<file path="src/rtl/mem_arbiter.sv">
`default_nettype none
// +-----------------------------------------------------------------------+
// | Module   : mem_arbiter                                                |
// | Brief    : Two-port (instruction fetch / data) arbiter in front of a  |
// |            single-port synchronous SRAM with 1-cycle read latency.    |
// |            D wins by default; I wins once it has been denied          |
// |            STARVE_MAX consecutive cycles.                             |
// |            Define MEM_ARB_PERF_EN to build the performance counters.  |
// | Revision : 1.0 - initial release                                      |
// +-----------------------------------------------------------------------+
module mem_arbiter #(
  parameter int ADDR_W     = 8,
  parameter int DATA_W     = 16,
  parameter int STARVE_MAX = 3
) (
  input  logic              clk,
  input  logic              reset,
  input  logic              i_req,
  input  logic [ADDR_W-1:0] i_addr,
  output logic              i_gnt,
  output logic              i_rvalid,
  output logic [DATA_W-1:0] i_rdata,
  input  logic              d_req,
  input  logic              d_we,
  input  logic [ADDR_W-1:0] d_addr,
  input  logic [DATA_W-1:0] d_wdata,
  output logic              d_gnt,
  output logic              d_rvalid,
  output logic [DATA_W-1:0] d_rdata,
  output logic              mem_cs,
  output logic              mem_we,
  output logic [ADDR_W-1:0] mem_addr,
  output logic [DATA_W-1:0] mem_wdata,
  input  logic [DATA_W-1:0] mem_rdata,
  output logic [15:0]       perf_i_cnt,
  output logic [15:0]       perf_d_cnt,
  output logic [15:0]       perf_conf_cnt
);

  // Starvation counter only needs to reach STARVE_MAX.
  localparam int              c_sw         = (STARVE_MAX < 1) ? 1 : $clog2(STARVE_MAX + 1);
  localparam logic [c_sw-1:0] c_starve_max = c_sw'(STARVE_MAX);

  // Owner tag of the read whose data returns this cycle.
  localparam logic [1:0] c_own_none = 2'd0;
  localparam logic [1:0] c_own_i    = 2'd1;
  localparam logic [1:0] c_own_d    = 2'd2;

  logic [1:0]      r_owner;
  logic [c_sw-1:0] r_starve;
  logic            w_starved;
  logic            w_i_gnt;
  logic            w_d_gnt;

  // Grants are purely combinational and forced off while reset is held.
  assign w_starved = (r_starve == c_starve_max);
  assign w_i_gnt   = ~reset & i_req & (~d_req | w_starved);
  assign w_d_gnt   = ~reset & d_req & ~w_i_gnt;
  assign i_gnt     = w_i_gnt;
  assign d_gnt     = w_d_gnt;

  // Steer the granted port onto the SRAM; idle bus is all zeros.
  always_comb begin
    mem_cs    = 1'b0;
    mem_we    = 1'b0;
    mem_addr  = '0;
    mem_wdata = '0;
    if (w_i_gnt) begin
      mem_cs   = 1'b1;
      mem_addr = i_addr;
    end else if (w_d_gnt) begin
      mem_cs    = 1'b1;
      mem_we    = d_we;
      mem_addr  = d_addr;
      mem_wdata = d_wdata;
    end
  end

  // Record who owns the SRAM read data returning next cycle; writes own nothing.
  always_ff @(posedge clk or posedge reset) begin
    if (reset) begin
      r_owner <= c_own_none;
    end else if (w_i_gnt) begin
      r_owner <= c_own_i;
    end else if (w_d_gnt && !d_we) begin
      r_owner <= c_own_d;
    end else begin
      r_owner <= c_own_none;
    end
  end

  // Count consecutive cycles in which a pending fetch was denied.
  always_ff @(posedge clk or posedge reset) begin
    if (reset) begin
      r_starve <= '0;
    end else if (i_req && !w_i_gnt) begin
      if (!w_starved) begin
        r_starve <= r_starve + c_sw'(1);
      end
    end else begin
      r_starve <= '0;
    end
  end

  // Return path: the non-owner port reads zero.
  assign i_rvalid = (r_owner == c_own_i);
  assign d_rvalid = (r_owner == c_own_d);
  assign i_rdata  = i_rvalid ? mem_rdata : '0;
  assign d_rdata  = d_rvalid ? mem_rdata : '0;

`ifdef MEM_ARB_PERF_EN
  logic [15:0] r_perf_i;
  logic [15:0] r_perf_d;
  logic [15:0] r_perf_conf;

  // Saturating grant and conflict counters.
  always_ff @(posedge clk or posedge reset) begin
    if (reset) begin
      r_perf_i    <= '0;
      r_perf_d    <= '0;
      r_perf_conf <= '0;
    end else begin
      if (w_i_gnt && (r_perf_i != 16'hFFFF)) begin
        r_perf_i <= r_perf_i + 16'd1;
      end
      if (w_d_gnt && (r_perf_d != 16'hFFFF)) begin
        r_perf_d <= r_perf_d + 16'd1;
      end
      if (i_req && d_req && (r_perf_conf != 16'hFFFF)) begin
        r_perf_conf <= r_perf_conf + 16'd1;
      end
    end
  end

  assign perf_i_cnt    = r_perf_i;
  assign perf_d_cnt    = r_perf_d;
  assign perf_conf_cnt = r_perf_conf;
`else
  assign perf_i_cnt    = 16'd0;
  assign perf_d_cnt    = 16'd0;
  assign perf_conf_cnt = 16'd0;
`endif

endmodule
`default_nettype wire
</file>
<file path="config.mk">
export PLATFORM = ihp-sg13g2
export DESIGN_NAME = mem_arbiter
export DESIGN_NICKNAME = d
export VERILOG_FILES = /design/src/rtl/mem_arbiter.sv
export SDC_FILE = /design/constraint.sdc
export NUM_CORES = 1
export LEC_CHECK = 0
export ABC_AREA = 1
export BUFFER_PORTS_ARGS = -buffer_cell sg13g2_buf_2
export CORE_ASPECT_RATIO = 1.4
export CORE_MARGIN = 18
export CORE_UTILIZATION = 28
export DETAILED_ROUTE_END_ITERATION = 12
export PLACE_DENSITY_LB_ADDON = 0.2
export SYNTH_ARGS = -nofsm -noshare
export SYNTH_HDL_FRONTEND = slang
export SYNTH_SLANG_ARGS = --single-unit
</file>
<file path="constraint.sdc">
create_clock -name clk -period 0.8 [get_ports clk]
set_clock_uncertainty 0.15 [all_clocks]
set_input_delay 0 -clock clk [delete_from_list [all_inputs] [get_ports clk]]
set_output_delay 0 -clock clk [all_outputs]
set_load 0.01 [all_outputs]
</file>
==> impl_results.md <==
- Outcome: finished with violations
- Failing checks: negative setup slack
- Fill cells: 370
- Largest cells by area after synthesis: buf_1 (23%), nor2_1 (15%), nor2b_2 (14%)
- Max_cap viols: 0
- Die footprint: 0.0125 sq mm
- Achievable Freq: roughly 1000 MHz
- Crit Path Max Fanout: 4
- Pre-CTS setup slack: -0.0361 ns
- Maximum clock insertion buffer count: 2
- Root buffer cell: buf_4
- Via Count: between 1000 and 1500
- CTS Buf Count: 3
- Setup Crit Path Kind: register to output port
- Tap cells: 0
- DRC viols: 0
- Sequential area share after synthesis: 0.123
- Mapped Area: 0.00159 sq mm
- Largest net degree at the start of global routing: 9
- Top Ports: 163
- Most frequent CP cell: nand2_2
- Initial Util: 0.288
- Routed WL: 7.04 mm
- Congestion Overflow GR: 0
- Initial DRC count: 49
- Htree depth: 1
- Pins over their fanout limit: 0
- Slew margin rel.: 0.935
- Flip-flop and latch count after synthesis: 4
- First-pass GRT wire length: between 9 and 10 mm
- # rows: 23
- # placed instances: 301
- Worst Tran Pin Value: 0.162 ns
- Minimum clock period: 0.995 ns
- Synth cell types: 17
- Required @ worst endpoint: between 0.6 and 0.7 ns
- Peak supply drop: 0.00460 V
- Die height: 125 um
- Placeable Area: about 0.0055 sq mm
- Total power: 0.979 mW
- Synth warn: 1
- Power density over cell area: 315 mW/mm^2
- Post-Layout Cell Count: 310
- Slew Viols, Final: 0
- Final net count: 364
- Vias per cell: approximately 4
- Synth area leader: buf_1
- PnR worst setup slack: -0.195 ns
- Worst-Skew Late Latency: 0.15 ns
- Vias in the first global route: ~1300
- Syn Area/Cell: 9.12 sq um
- FF/Latch Area: 201 sq um
- Critical Path AT: 0.85 ns
- WL/cell: 22.7 um
- Crit-path max cell delay: 0.18 ns
- TritonCTS clock tree: built
- RePlAce Congestion: 0.551
- RSZ-0062 raised after global routing: true
- Slowest stage cell, crit path: dfrbpq_2
- Main flop type after synthesis: dfrbpq_1
- Post-synth top cells: buf_1 (51), nor2_1 (33), inv_1 (25)
- Routed Antenna Nets: 0
- Multi-input gate area: just over 900 sq um
- Synth top area share: 0.233
- DP Wirelength: 6.02 mm
- Hold crit path type: primary input to register
- Hold slack: 0.0146 ns
- Die W: 99.6 um
- Worst setup SP type: register
- Area grow syn2layout: 96.0%
- Most common cell in the netlist: buf_1
- Critical Path End Type: output port
- Diodes inserted: 0
- Total Routing Usage GR: 0.0710
- Final Setup Violations: 64
- Crit-path cells: nand2_2 -> nand2_2 -> nand2_2 -> nand2_2 -> buf_2 -> nor2b_2 -> buf_2
- Hold Violations, Final: 0
- CTS Sinks: 4
- Share of cells above drive strength 1: 0.629
- Final period util: 1.24
- Antenna violations before repair: 0
- Synth Instances: 174
- Lkg Pwr: 167 nW
- DR pass1 iterations: 4
- Input/output buffers: 114
- Clk slew on worst S/H paths: 0.03 ns
[placed cells by master, fill, tap and decap left out, drive strengths merged, types with 2 or more instances in the layout]
cell type and instances:
buf 142, nor2 34, nand2 17, dlygate4sd3 2
dfrbpq 4, tielo 48, nand3 9, nor2b 18
nand4 8, inv 26
[critical path, delay by kind of cell (launching register included)]
kind,cells,cell delay (ns)
buffers and inverters,2,0.22
flip-flops,1,0.18
AND/OR/NAND/NOR,5,0.31
[per-layer routing]
layer	vias up	wire length (um)	track usage
Metal1	699	-	-
Metal2	523	4250	0.203
Metal3	4	2750	0.0918
Metal4	0	44	0
Metal5	-	0	0
[through the flow]
step,utilization,area [sq um],setup TNS [ns]
2_1_floorplan,-,1940,-0.0326
3_3_place_gp,0.495,2730,-0.200
3_5_place_dp,0.495,2730,-0.511
4_1_cts,0.567,3120,-7.10
5_1_grt,0.565,3110,-10.53
6_report,0.565,3110,-6.62
[layout make-up]
type                            count  share of cell area
Inverter                           26              0.0496
Tie cell                           48               0.112
Sequential cell                     4              0.0647
Timing Repair Buffer              140               0.458
Clock buffer                        4              0.0163
Multi-Input combinational cell     88               0.300
[what timing repair did]
| action | CTS | global route |
|---|---|---|
| hold buffers | 2 | 0 |
| hold endpoints to repair | 3 | 0 |
| resized for setup | 54 | 4 |
| setup buffers | 7 | 1 |
| endpoints found under the setup margin | 64 | 66 |
| pin swaps | 3 | 3 |
[flip-flops by register name, summed over array words and instances (netlist names)]
register and flops:
r_owner 2, r_starve 2
[report_power, final]
part	internal, mW	switching (mW)	total [mW]
clock	0.150	0.0554	0.206
combinational	0.236	0.245	0.482
sequential	0.288	0.00410	0.292
[path summary, 6_finish.rpt]
check / startpoint / endpoint / slack [ns] / cells after the start
max: r_starve[0] / mem_wdata[8] / -0.20 / 7
min: reset / r_owner[1] / 0.01 / 5
max reg2reg: r_starve[0] / r_owner[1] / -0.04 / 6
min reg2reg: r_starve[0] / r_starve[0] / 0.26 / 4
max in group asynchronous: reset / r_owner[1] / 0.26 / 4
min in group asynchronous: reset / r_starve[0] / 0.04 / 2
[cells by family after synthesis]
logic type | Yosys count | synth area share
AOI/OAI and AO/OA | 1 | 0.00571
buffers and inverters | 81 | 0.368
DFF | 4 | 0.123
other | 1 | 0.00457
and+or+nand+nor | 87 | 0.498
No activity file was read; power rests on OpenSTA's default activity.
